**src/rtl/uart_rx_oversampled.sv**
```systemverilog
// uart_rx_oversampled: oversampled UART receiver with start-bit validation,
// 3-sample majority vote per bit, optional parity, and a one-entry
// valid/ready holding register that reports framing/parity/overrun.
module uart_rx_oversampled #(
  parameter int OVERSAMPLE = 16,
  parameter int DATA_BITS  = 8,
  parameter int DIV_W      = 16
) (
  input  logic                 clk,
  input  logic                 reset,
  input  logic [DIV_W-1:0]     baud_div,
  input  logic                 parity_en,
  input  logic                 parity_odd,
  input  logic                 rx,
  output logic [DATA_BITS-1:0] rx_data,
  output logic                 rx_valid,
  input  logic                 rx_ready,
  output logic                 frame_err,
  output logic                 parity_err,
  output logic                 overrun
);
  localparam int M  = OVERSAMPLE / 2;
  localparam int SW = $clog2(OVERSAMPLE);
  localparam int BW = $clog2(DATA_BITS);

  localparam logic [SW-1:0] S_LO  = SW'(M - 1);
  localparam logic [SW-1:0] S_MID = SW'(M);
  localparam logic [SW-1:0] S_HI  = SW'(M + 1);
  localparam logic [SW-1:0] S_END = SW'(OVERSAMPLE - 1);
  localparam logic [BW-1:0] B_LAST = BW'(DATA_BITS - 1);

  typedef enum logic [2:0] {IDLE, START, DATA, PARITY, STOP} state_t;

  state_t               state;
  logic                 rx_s1, rxs, rxs_d;
  logic [DIV_W-1:0]     div_cnt, div_q;
  logic [SW-1:0]        s;
  logic [BW-1:0]        bit_cnt;
  logic [DATA_BITS-1:0] shreg;
  logic                 v0, v1;
  logic                 par_en_q, par_odd_q;
  logic                 perr_q, ferr_q, done;
  logic                 tick, maj, decide, bit_end;

  // Divider terminal count is only meaningful while a frame is in progress.
  assign tick    = (div_cnt == div_q);
  // Third vote is the live sample taken on the deciding tick.
  assign maj     = (v0 & v1) | (v0 & rxs) | (v1 & rxs);
  assign decide  = tick && (s == S_HI);
  assign bit_end = tick && (s == S_END);

  // Two-flop synchronizer plus one delay stage for falling-edge detection.
  always_ff @(posedge clk or negedge reset) begin
    if (!reset) begin
      rx_s1 <= 1'b1;
      rxs   <= 1'b1;
      rxs_d <= 1'b1;
    end else begin
      rx_s1 <= rx;
      rxs   <= rx_s1;
      rxs_d <= rxs;
    end
  end

  // Frame FSM: tick/sample timing, majority vote, data shift, parity and stop checks.
  always_ff @(posedge clk or negedge reset) begin
    if (!reset) begin
      state     <= IDLE;
      div_cnt   <= '0;
      div_q     <= '0;
      s         <= '0;
      bit_cnt   <= '0;
      shreg     <= '0;
      v0        <= 1'b0;
      v1        <= 1'b0;
      par_en_q  <= 1'b0;
      par_odd_q <= 1'b0;
      perr_q    <= 1'b0;
      ferr_q    <= 1'b0;
      done      <= 1'b0;
    end else begin
      done <= 1'b0;
      if (state == IDLE) begin
        // Only a real 1->0 transition arms; a stuck-low line stays idle.
        if (rxs_d && !rxs) begin
          state     <= START;
          div_cnt   <= '0;
          s         <= '0;
          div_q     <= baud_div;
          par_en_q  <= parity_en;
          par_odd_q <= parity_odd;
          bit_cnt   <= '0;
          perr_q    <= 1'b0;
        end
      end else begin
        div_cnt <= tick ? '0 : div_cnt + 1'b1;
        if (tick) s <= (s == S_END) ? '0 : s + 1'b1;
        if (tick && s == S_LO)  v0 <= rxs;
        if (tick && s == S_MID) v1 <= rxs;
        case (state)
          START: begin
            if (decide && maj) state <= IDLE;
            else if (bit_end)  state <= DATA;
          end
          DATA: begin
            if (decide) shreg <= {maj, shreg[DATA_BITS-1:1]};
            if (bit_end) begin
              if (bit_cnt == B_LAST) state <= par_en_q ? PARITY : STOP;
              else                   bit_cnt <= bit_cnt + 1'b1;
            end
          end
          PARITY: begin
            if (decide)  perr_q <= ((^shreg) ^ maj) != par_odd_q;
            if (bit_end) state  <= STOP;
          end
          STOP: begin
            // Leave at mid-stop so the next start edge is caught promptly.
            if (decide) begin
              ferr_q <= ~maj;
              done   <= 1'b1;
              state  <= IDLE;
            end
          end
          default: state <= IDLE;
        endcase
      end
    end
  end

  // Holding register: load on completion if free or draining this clk, else flag overrun.
  always_ff @(posedge clk or negedge reset) begin
    if (!reset) begin
      rx_data    <= '0;
      rx_valid   <= 1'b0;
      frame_err  <= 1'b0;
      parity_err <= 1'b0;
      overrun    <= 1'b0;
    end else begin
      overrun <= 1'b0;
      if (done) begin
        if (!rx_valid || rx_ready) begin
          rx_data    <= shreg;
          frame_err  <= ferr_q;
          parity_err <= perr_q;
          rx_valid   <= 1'b1;
        end else begin
          overrun <= 1'b1;
        end
      end else if (rx_valid && rx_ready) begin
        rx_valid <= 1'b0;
      end
    end
  end
endmodule
```
**config.mk**
```make
export PLATFORM = asap7
export DESIGN_NAME = uart_rx_oversampled
export DESIGN_NICKNAME = d
export VERILOG_FILES = /design/src/rtl/uart_rx_oversampled.sv
export SDC_FILE = /design/constraint.sdc
export NUM_CORES = 1
export LEC_CHECK = 0
export ABC_AREA = 1
export BUFFER_PORTS_ARGS = -buffer_cell BUFx2_ASAP7_75t_R
export CELL_PAD_IN_SITES_DETAIL_PLACEMENT = 0
export CELL_PAD_IN_SITES_GLOBAL_PLACEMENT = 1
export CORE_ASPECT_RATIO = 1.2
export CORE_MARGIN = 1
export CORE_UTILIZATION = 53
export CORNER = TC
export CTS_CLUSTER_SIZE = 16
export DETAILED_ROUTE_END_ITERATION = 12
export PLACE_DENSITY_LB_ADDON = 0.1
export SYNTH_ARGS = -nofsm -noshare
export SYNTH_HDL_FRONTEND = slang
export SYNTH_SLANG_ARGS = --single-unit
```
**constraint.sdc**
```tcl
# times in ps, capacitances in fF
create_clock -name clk -period 462 [get_ports clk]
set_input_delay 23.1 -clock clk [delete_from_list [all_inputs] [get_ports clk]]
set_output_delay 23.1 -clock clk [all_outputs]
set_load 10 [all_outputs]
```
==> impl_metrics.ini, run 1 <==
[status]
outcome = finished, violations left
violations = hold timing

[cts]
htree_levels = 3
cts_tree = done
clk_path_buf_depth = 2
cts_sinks = 72
clock_latency_ps = 63
cts_buffers = 9
clk_pin_slew_ps = 22
root_buffer = BUFx4
post_cts_resized = 0

[timing]
tightest_slew_ps = 224
setup_tns_ps = 0
skew_ps = 3.97
setup_viol = 0
hold_viol = 1
final_max_slew_viol_count = 0
slew_headroom = 0.301
timing.final.crit_share = 0.699
whs_ps = -0.482
min_period_ps = 323
rsz0062_at_grt = false
fmax_mhz = 3100

[power_and_ir_drop]
combPwrFrac = 0.430
sequentialPowerShare = 0.359
internal-power_uw = 380
clkPwrFrac = 0.210
ir_worst_vdd_mv = 3.33
power.density_mw_per_mm2 = 9240
p_leak_uw = 0.0465
p_sw_frac = 0.402
netSwitchingPower_uw = 255

[detailed_routing]
drt_iter0_drc = 51
drt-pass1-iter-count = 3
num_vias = 3588
wl_per_cell_um = 1.44
vias_per_cell = 5.80
ant_nets = 0
remaining_drc_errors = 0
drt-total-wl_um = 893

[layout]
nNetsFinal = 554
diodes = 0
drive_above_1_share = 0.276
most-common-layout-cells = 76 x BUFx2, 72 x DFFASRHQNx1, 72 x TIEHIx1
regArea_um2 = 27.3
final_common_cell = BUFx2
nFillCells = 576
design_area_um2 = 68.8
area_growth_syn_to_layout_pct = 22.0
multi_input_area_um2 = 25.9

[yosys]
synth_warnings = 1
synth_xor_xnor_area_share = 0.0755
yosysTopAreaCell = DFFASRHQNx1
synth_comb_area_leader = simple AND/OR/NAND/NOR gates
synth_seq_area_share = 0.484
avgSynthCellArea_um2 = 0.148
synthAdderAreaFrac = 0.00233
synthSimpleGateAreaFrac = 0.207
netlist_top_cells_area = DFFASRHQNx1 48%, NOR2x1 9.0%, AO21x1 7.9%, XOR2x2 5.7%, OAI21x1 4.1%
syn_inst = 381
syn_area_um2 = 56.4
netlist.area_leader.share = 0.484
synth_compound_area_frac = 0.175
ys_ff_latch = 72
yosysUniqueCellTypes = 32

[worst_setup_path]
critical_path.endpoint_type = flop
path_class = reg -> reg
worstPathRequired_ps = 505
startpoint_type = flop
worstPathMaxFanout = 10
arrival_ps = 366
r2r_cells = 8

[job]
drv_cap = 0

[grt]
grt_pass1_vias = 3530
grt_use_total = 0.0776
grt_pass1_wl_mm = 1.55
grt_max_degree = 51
grt_remaining_overflow = 0

[floorplanning]
rows = 41
initial_core_util = 0.545
coreArea_um2 = 103
dieHeight_um = 13.3
io_pins = 34
fp.dieArea_um2 = 152
chipWidth_um = 11.4

[placed_design]
dp_hpwl_um = 644
finalWeightedCongestion = 0.544
placed_cell_area_um2 = 63.9
portBuffers = 33

[min_path]
hold_class = in -> async
==> cell families (layout without fill, tap and decap cells) <==
| family | count (synthesis) | count (layout) |
|---|---|---|
| compound gates | 97 | 97 |
| xor+xnor | 26 | 26 |
| fa+ha+maj | 1 | 1 |
| buf+inv | 63 | 148 |
| flops | 72 | 72 |
| other cells | 1 | 72 |
| simple gates | 121 | 121 |
==> path summary, 6_finish.rpt <==
path | start | endpoint | slack, ps
max reg2reg | div_cnt[5]$_DFFE_PN0P_ | div_cnt[10]$_DFFE_PN0P_ | 139
min | reset | div_q[12]$_DFFE_PN0P_ | -0.5
min reg2reg | rx_s1$_DFF_PN1_ | rxs$_DFF_PN1_ | 47
max in group asynchronous | reset | div_q[9]$_DFFE_PN0P_ | 345
max | div_cnt[5]$_DFFE_PN0P_ | div_cnt[10]$_DFFE_PN0P_ | 139
min in group clk | rx | rx_s1$_DFF_PN1_ | 10
==> worst max-delay path, stage by stage, from the launching register on <==
cell         delay, ps
DFFASRHQNx1         80
XOR2x2              48
NOR2x2              12
NAND2x2             13
NOR2x2              19
AO21x1              58
INVx3               33
AOI21x1             23
OAI22x1             14
==> stage by stage <==
step	utilization	instances	power, uW	setup slack (ps)
floorplan	-	452	474	166
global placement	0.618	562	498	146
detailed placement	0.618	562	501	140
CTS	0.665	619	640	139
global route	0.665	619	662	130
finish	0.665	619	635	139
==> final cells by class <==
| class | count | area share |
|---|---|---|
| clock inverter | 1 | 0.00106 |
| sequential | 72 | 0.397 |
| tap | 82 | 0.0348 |
| multi-input combinational | 245 | 0.377 |
| tie | 72 | 0.0458 |
| timing repair buffer | 76 | 0.0810 |
| inverter | 56 | 0.0373 |
| clock buffer | 15 | 0.0265 |
==> metal layers <==
| metal | routed length, um | vias to the layer above | GRT usage | share of wire |
|---|---|---|---|---|
| M1 | - | 1439 | - | - |
| M2 | 317 | 1995 | 0.152 | 0.35 |
| M3 | 497 | 127 | 0.175 | 0.56 |
| M4 | 54 | 27 | 0.0235 | 0.060 |
| M5 | 24 | 0 | 0.0277 | 0.027 |
| M6 | 0 | 0 | 0 | 0 |
| M7 | 0 | - | 0 | 0 |
==> sequential cells by signal, indices dropped and copies added, names as in the netlist, 3 cells and up <==
name and count:
bit_cnt 3, s 4, state 3, div_q 16, shreg 8, rx_data 8
div_cnt 16
==> synthesized netlist by cell type <==
| library cell | instances |
|---|---|
| AOI22x1 | 1 |
| INVx3 | 1 |
| MAJx2 | 1 |
| OA211x2 | 1 |
| AND4x1 | 2 |
| AO21x1 | 51 |
| BUFx2 | 4 |
| DFFASRHQNx1 | 72 |
| OAI21x1 | 20 |
| NAND3x1 | 3 |
| INVx1 | 49 |
| NOR2x2 | 5 |
| XOR2x1 | 6 |
| NAND2x2 | 7 |
| AO22x1 | 1 |
| INVx2 | 6 |
| OR4x1 | 1 |
| OAI22x1 | 3 |
| AND3x1 | 13 |
| AO32x1 | 3 |
| NOR2x1 | 58 |
| BUFx3 | 3 |
| TIEHIx1 | 1 |
| AND2x4 | 1 |
| AND3x2 | 1 |
| OR2x2 | 2 |
| XOR2x2 | 20 |
| AOI21x1 | 11 |
| OR4x2 | 1 |
| OA21x2 | 6 |
| AND2x2 | 4 |
| NAND2x1 | 23 |
==> power by group through the flow <==
stage / clock network [uW] / registers (uW) / logic [uW]
floorplan: 0 / 229 / 245
finish: 134 / 228 / 274
global route: 142 / 231 / 289
detailed placement: 0 / 233 / 268
CTS: 136 / 229 / 275
global placement: 0 / 233 / 265
==> repair_timing <==
action / in CTS / in global routing
setup buffers: 0 / 0
endpoints found under the hold margin: 21 / 0
hold buffers: 41 / 0
Note: power is estimated with default switching activity, not from simulation.
==> run 2: changes to the inputs <==
Settings changed: CORE_UTILIZATION 53 to 49.
Clock period 462 ps to 331 ps, I/O delays scaled along.
==> run 2 against run 1 <==
The run now ends clean. Wire length is 1.8% higher. Critical endpoint is now shreg[7]$_DFFE_PN0P_. Die area up 6.8%. First-iteration DRC count grew 78%. Register-to-register slack got worse by 120 ps. Clock power increased by 43%. Largest cell class unchanged. Sequential power rose by 39%. Non-clock buffer count increased by 13. Flip-flop and latch count is the same. Hold slack better by 5.7 ps.
==> impl_metrics.ini, run 2 (synthesized netlist as in run 1, its figures left out) <==
[floorplanning]
fp.dieArea_um2 = 162
chipWidth_um = 11.8
io_pins = 34
dieHeight_um = 13.7
coreArea_um2 = 113
rows = 43
initial_core_util = 0.499

[cts]
cts_sinks = 72
clock_latency_ps = 63
clk_pin_slew_ps = 23
root_buffer = BUFx4
htree_levels = 3
cts_tree = done
clk_path_buf_depth = 2
cts_buffers = 9
post-cts-setup-buffers = 0

[power_and_ir_drop]
p_leak_uw = 0.0486
power.density_mw_per_mm2 = 12900
ir_worst_vdd_mv = 5.05
combPwrFrac = 0.434
p_sw_frac = 0.405
sequentialPowerShare = 0.353
clkPwrFrac = 0.213
internal-power_uw = 536
netSwitchingPower_uw = 365

[detailed_routing]
wl_per_cell_um = 1.43
remaining_drc_errors = 0
drt-total-wl_um = 909
vias_per_cell = 5.71
ant_nets = 0
drt-pass1-iter-count = 4
num_vias = 3630
drt_iter0_drc = 91

[timing]
setup_viol = 0
skew_ps = 4.02
tightest_slew_ps = 171
min_period_ps = 314
slew_headroom = 0.466
final_max_slew_viol_count = 0
hold_viol = 0
fmax_mhz = 3180
timing.final.crit_share = 0.950
rsz0062_at_grt = false
setup_tns_ps = 0

[worst_setup_path]
path_class = reg -> reg
arrival_ps = 360
critical_path.endpoint_type = flop
cp_num_buf_inv = 0
worstPathMaxFanout = 10
startpoint_type = flop
r2r_start = div_cnt[0]$_DFFE_PN0P_
critPathLaunch = div_cnt[0]$_DFFE_PN0P_
worstPathRequired_ps = 376
critPathTopFamily = simple AND/OR/NAND/NOR gates
slowest_stage = DFFASRHQNx1
cpPeakStageDelay_ps = 82
crit_chain = XOR2x1, NOR2x1, NAND2x2, NOR2x2, NAND2x2, NOR2x2, NAND2x2, NAND2x1, OA21x2
cp_common_cell = NAND2x2

[status]
outcome = finished clean

[layout]
nNetsFinal = 567
nFillCells = 633
most-common-layout-cells = 80 x BUFx2, 72 x DFFASRHQNx1, 72 x TIEHIx1
regArea_um2 = 27.3
area_growth_syn_to_layout_pct = 24.4
drive_above_1_share = 0.293
reg.largest.list = div_cnt x16, div_q x16
multi_input_area_um2 = 25.9
diodes = 0
final_common_cell = BUFx2
post-route-util = 0.621

[placed_design]
dp_hpwl_um = 671
portBuffers = 33
finalWeightedCongestion = 0.541

[job]
drv_cap = 0

[grt]
grt_pass1_vias = 3442
grt_max_degree = 44
grt_pass1_wl_mm = 1.53
grt_remaining_overflow = 0
grt_use_total = 0.0731

[min_path]
hold_class = in -> reg
min-delay-start = baud_div[4]
==> run 2: power by group through the flow <==
| stage | Combinational, uW | Clock (uW) | Sequential, uW |
|---|---|---|---|
| final | 392 | 192 | 318 |
| after global routing | 413 | 202 | 322 |
| after CTS | 394 | 195 | 319 |
| after detailed placement | 384 | 0 | 325 |
| after global placement | 381 | 0 | 325 |
| after floorplan | 342 | 0 | 319 |
==> run 2: worst paths after layout <==
| kind | to | slack, ps | depth (start not counted) |
|---|---|---|---|
| max | shreg[7]$_DFFE_PN0P_ | 17 | 9 |
| min in group asynchronous | rx_s1$_DFF_PN1_ | 14 | 5 |
| min | div_q[4]$_DFFE_PN0P_ | 5 | 4 |
| max reg2reg | shreg[7]$_DFFE_PN0P_ | 17 | 9 |
| min reg2reg | rxs$_DFF_PN1_ | 47 | 1 |
| max in group asynchronous | par_odd_q$_DFFE_PN0P_ | 259 | 5 |
==> run 2: worst register-to-register path, stage delays in order, from the launching register on <==
cell         delay (ps)
DFFASRHQNx1          82
XOR2x1               37
NOR2x1               19
NAND2x2              12
NOR2x2               22
NAND2x2              21
NOR2x2               29
NAND2x2              32
NAND2x1              19
OA21x2               24
==> run 2: repair_timing <==
item                      4_1_cts  5_1_grt
hold buffers                   46        1
gates resized for setup         0        0
hold endpoints to repair       50        1
==> run 2: cell type report <==
| cell class | count | area share |
|---|---|---|
| Tap cell | 86 | 0.0358 |
| Sequential cell | 72 | 0.389 |
| Timing Repair Buffer | 89 | 0.0961 |
| Tie cell | 72 | 0.0449 |
| Inverter | 56 | 0.0366 |
| Clock buffer | 13 | 0.0243 |
| Clock inverter | 3 | 0.00333 |
| Multi-Input combinational cell | 245 | 0.370 |
==> run 2: metrics by stage <==
step                      std cells  setup WS (ps)  area, um^2  total power, uW  hold WS (ps)
after detailed placement        573           18.1        64.7              709          22.1
final                           636           16.5        70.1              902          5.24
after CTS                       635           16.4        70.0              909          1.10
after floorplan                 452           35.2        59.5              661         -10.1
after global placement          573           24.2        64.7              706          21.9
after global routing            636           3.26        70.1              937          1.99
==> run 2: metal layers <==
metal | track usage | vias to the layer above | routed length [um]
M6 | 0 | 0 | 0
M5 | 0.0246 | 0 | 25
M2 | 0.151 | 2026 | 324
M3 | 0.157 | 113 | 499
M1 | - | 1464 | -
M7 | 0 | - | 0
M4 | 0.0231 | 27 | 59
==> run 3: changes to the inputs <==
Clock period 331 ps to 290 ps, I/O delays scaled along.
==> run 3 against run 2 <==
The flow now finishes with violations (setup timing). First-iteration DRC count down 18%. Global-route usage rose by 0.52 points. Sequential share of layout area is 3.0 points lower. Via count is 5.1% higher. Largest power group unchanged.
==> impl_metrics.ini, run 3 (synthesized netlist as in run 1, its figures left out) <==
[timing]
skew_ps = 3.54
tightest_slew_ps = 97.9
slew_headroom = 0.694
hold_viol = 0
fmax_mhz = 3400
whs_ps = 2.06
final_max_slew_viol_count = 0
setup_viol = 6
fin_ws_ps = -3.88
rsz0062_at_grt = true
timing.final.crit_share = 1.01
min_period_ps = 294

[layout]
drive_above_1_share = 0.374
diodes = 0
most-common-layout-cells = 80 x BUFx2, 72 x DFFASRHQNx1, 72 x TIEHIx1
reg.largest.list = div_cnt x16, div_q x16
area_growth_syn_to_layout_pct = 34.8
final_common_cell = BUFx2
design_area_um2 = 76.0
nFillCells = 647
nNetsFinal = 621
post-route-util = 0.673

[grt]
grt_pass1_wl_mm = 1.65
grt_pass1_vias = 3783
grt_use_total = 0.0783
grt_max_degree = 48
grt_remaining_overflow = 0

[cts]
clock_latency_ps = 62
cts_buffers = 9
clk_path_buf_depth = 2
cts_sinks = 72
clk_pin_slew_ps = 22
root_buffer = BUFx4
cts_tree = done
htree_levels = 3

[job]
drv_cap = 0

[detailed_routing]
vias_per_cell = 5.53
drt-total-wl_um = 958
wl_per_cell_um = 1.39
wl_m3_um = 531
drt_iter0_drc = 75
ant_nets = 0
drt-pass1-iter-count = 3
wirelength_m2_um = 335
num_vias = 3814
remaining_drc_errors = 0
wl_m4_um = 67

[min_path]
hold_class = in -> async

[floorplanning]
chipWidth_um = 11.8
io_pins = 34
fp.dieArea_um2 = 162
rows = 43
coreArea_um2 = 113
initial_core_util = 0.499
dieHeight_um = 13.7

[power_and_ir_drop]
p_leak_uw = 0.0587
ir_worst_vdd_mv = 6.34
finalPower_uw = 1160
power.density_mw_per_mm2 = 15300

[worst_setup_path]
worstPathMaxFanout = 3
crit_chain = XOR2x2, NOR2x2, NAND2x2, NOR2x2, BUFx6f, NAND3x2, BUFx3, AOI21x1, NAND2x1, NOR2x1, AOI21x1
r2r_slack_ps = -4
path_class = reg -> reg
worstPathRequired_ps = 334
slowest_stage = DFFASRHQNx1
startpoint_type = flop
cpPeakStageDelay_ps = 66
arrival_ps = 338
critical_path.endpoint_type = flop

[status]
outcome = finished, violations left
violations = setup timing

[placed_design]
preCtsSetupSlack_ps = -10.6
placed_cell_area_um2 = 69.2
finalWeightedCongestion = 0.544
portBuffers = 33
dp_hpwl_um = 697
## run 3: cell count changes in the layout (fill, tap and decap cells not counted), sizes merged
| cell | change |
|---|---|
| BUF | +56 |
| INV | -3 |
| NOR2 | +1 |
## run 3: final timing paths
kind / start / end / cells after the start
max in group asynchronous: reset / div_cnt[11]$_DFFE_PN0P_ / 4
hold / removal: reset / v0$_DFFE_PN0P_ / 4
setup / recovery: div_cnt[6]$_DFFE_PN0P_ / state[1]$_DFFE_PN0P_ / 11
hold reg to reg: rx_s1$_DFF_PN1_ / rxs$_DFF_PN1_ / 1
setup reg to reg: div_cnt[6]$_DFFE_PN0P_ / state[1]$_DFFE_PN0P_ / 11
min in group clk: baud_div[13] / div_q[13]$_DFFE_PN0P_ / 4
## run 3: per-stage QoR
stage | setup TNS [ps] | cells
after floorplan | -18.2 | 452
after global placement | -47.8 | 620
after detailed placement | -69.1 | 620
after CTS | -25.0 | 685
after global routing | -131 | 690
final | -14.2 | 690
## run 3: metal layers
layer | share of wire | track usage | up-vias
M7 | 0 | 0 | -
M1 | - | - | 1572
M5 | 0.024 | 0.0249 | 0
M2 | 0.35 | 0.157 | 2095
M3 | 0.55 | 0.174 | 122
M6 | 0 | 0 | 0
M4 | 0.070 | 0.0231 | 25
## run 3: final cells by class
| class | instances | area (um^2) | area share |
|---|---|---|---|
| sequential | 72 | 27.3 | 0.359 |
| multi-input combinational | 246 | 26.6 | 0.350 |
| timing repair buffer | 142 | 11.8 | 0.155 |
| tie | 72 | 3.15 | 0.0415 |
| inverter | 56 | 2.61 | 0.0344 |
| tap | 86 | 2.51 | 0.0330 |
| clock buffer | 16 | 2.06 | 0.0271 |
## run 3: report_power, final
group / total [uW] / internal [uW] / leakage (uW) / switching [uW]
Clock: 229 / 131 / 0.00268 / 97.9
Combinational: 581 / 284 / 0.0443 / 297
Sequential: 350 / 303 / 0.0116 / 46.7
Total: 1160 / 718 / 0.0587 / 442
## run 3: critical path: cells and delay by family, from the launching register on
family | cells | cell delay [ps]
AOI/OAI and AO/OA | 2 | 24
xor gates and xnor gates | 1 | 43
buffers and inverters | 2 | 45
DFF | 1 | 66
and+or+nand+nor | 6 | 97
## run 3: what timing repair did
item                                   4_1_cts  5_1_grt
hold buffers                                44        1
setup buffers                                4        4
resized for setup                            3       10
setup endpoints to repair                   25       24
cloned                                       1        0
endpoints found under the hold margin       38        1
pin swaps                                    7       19
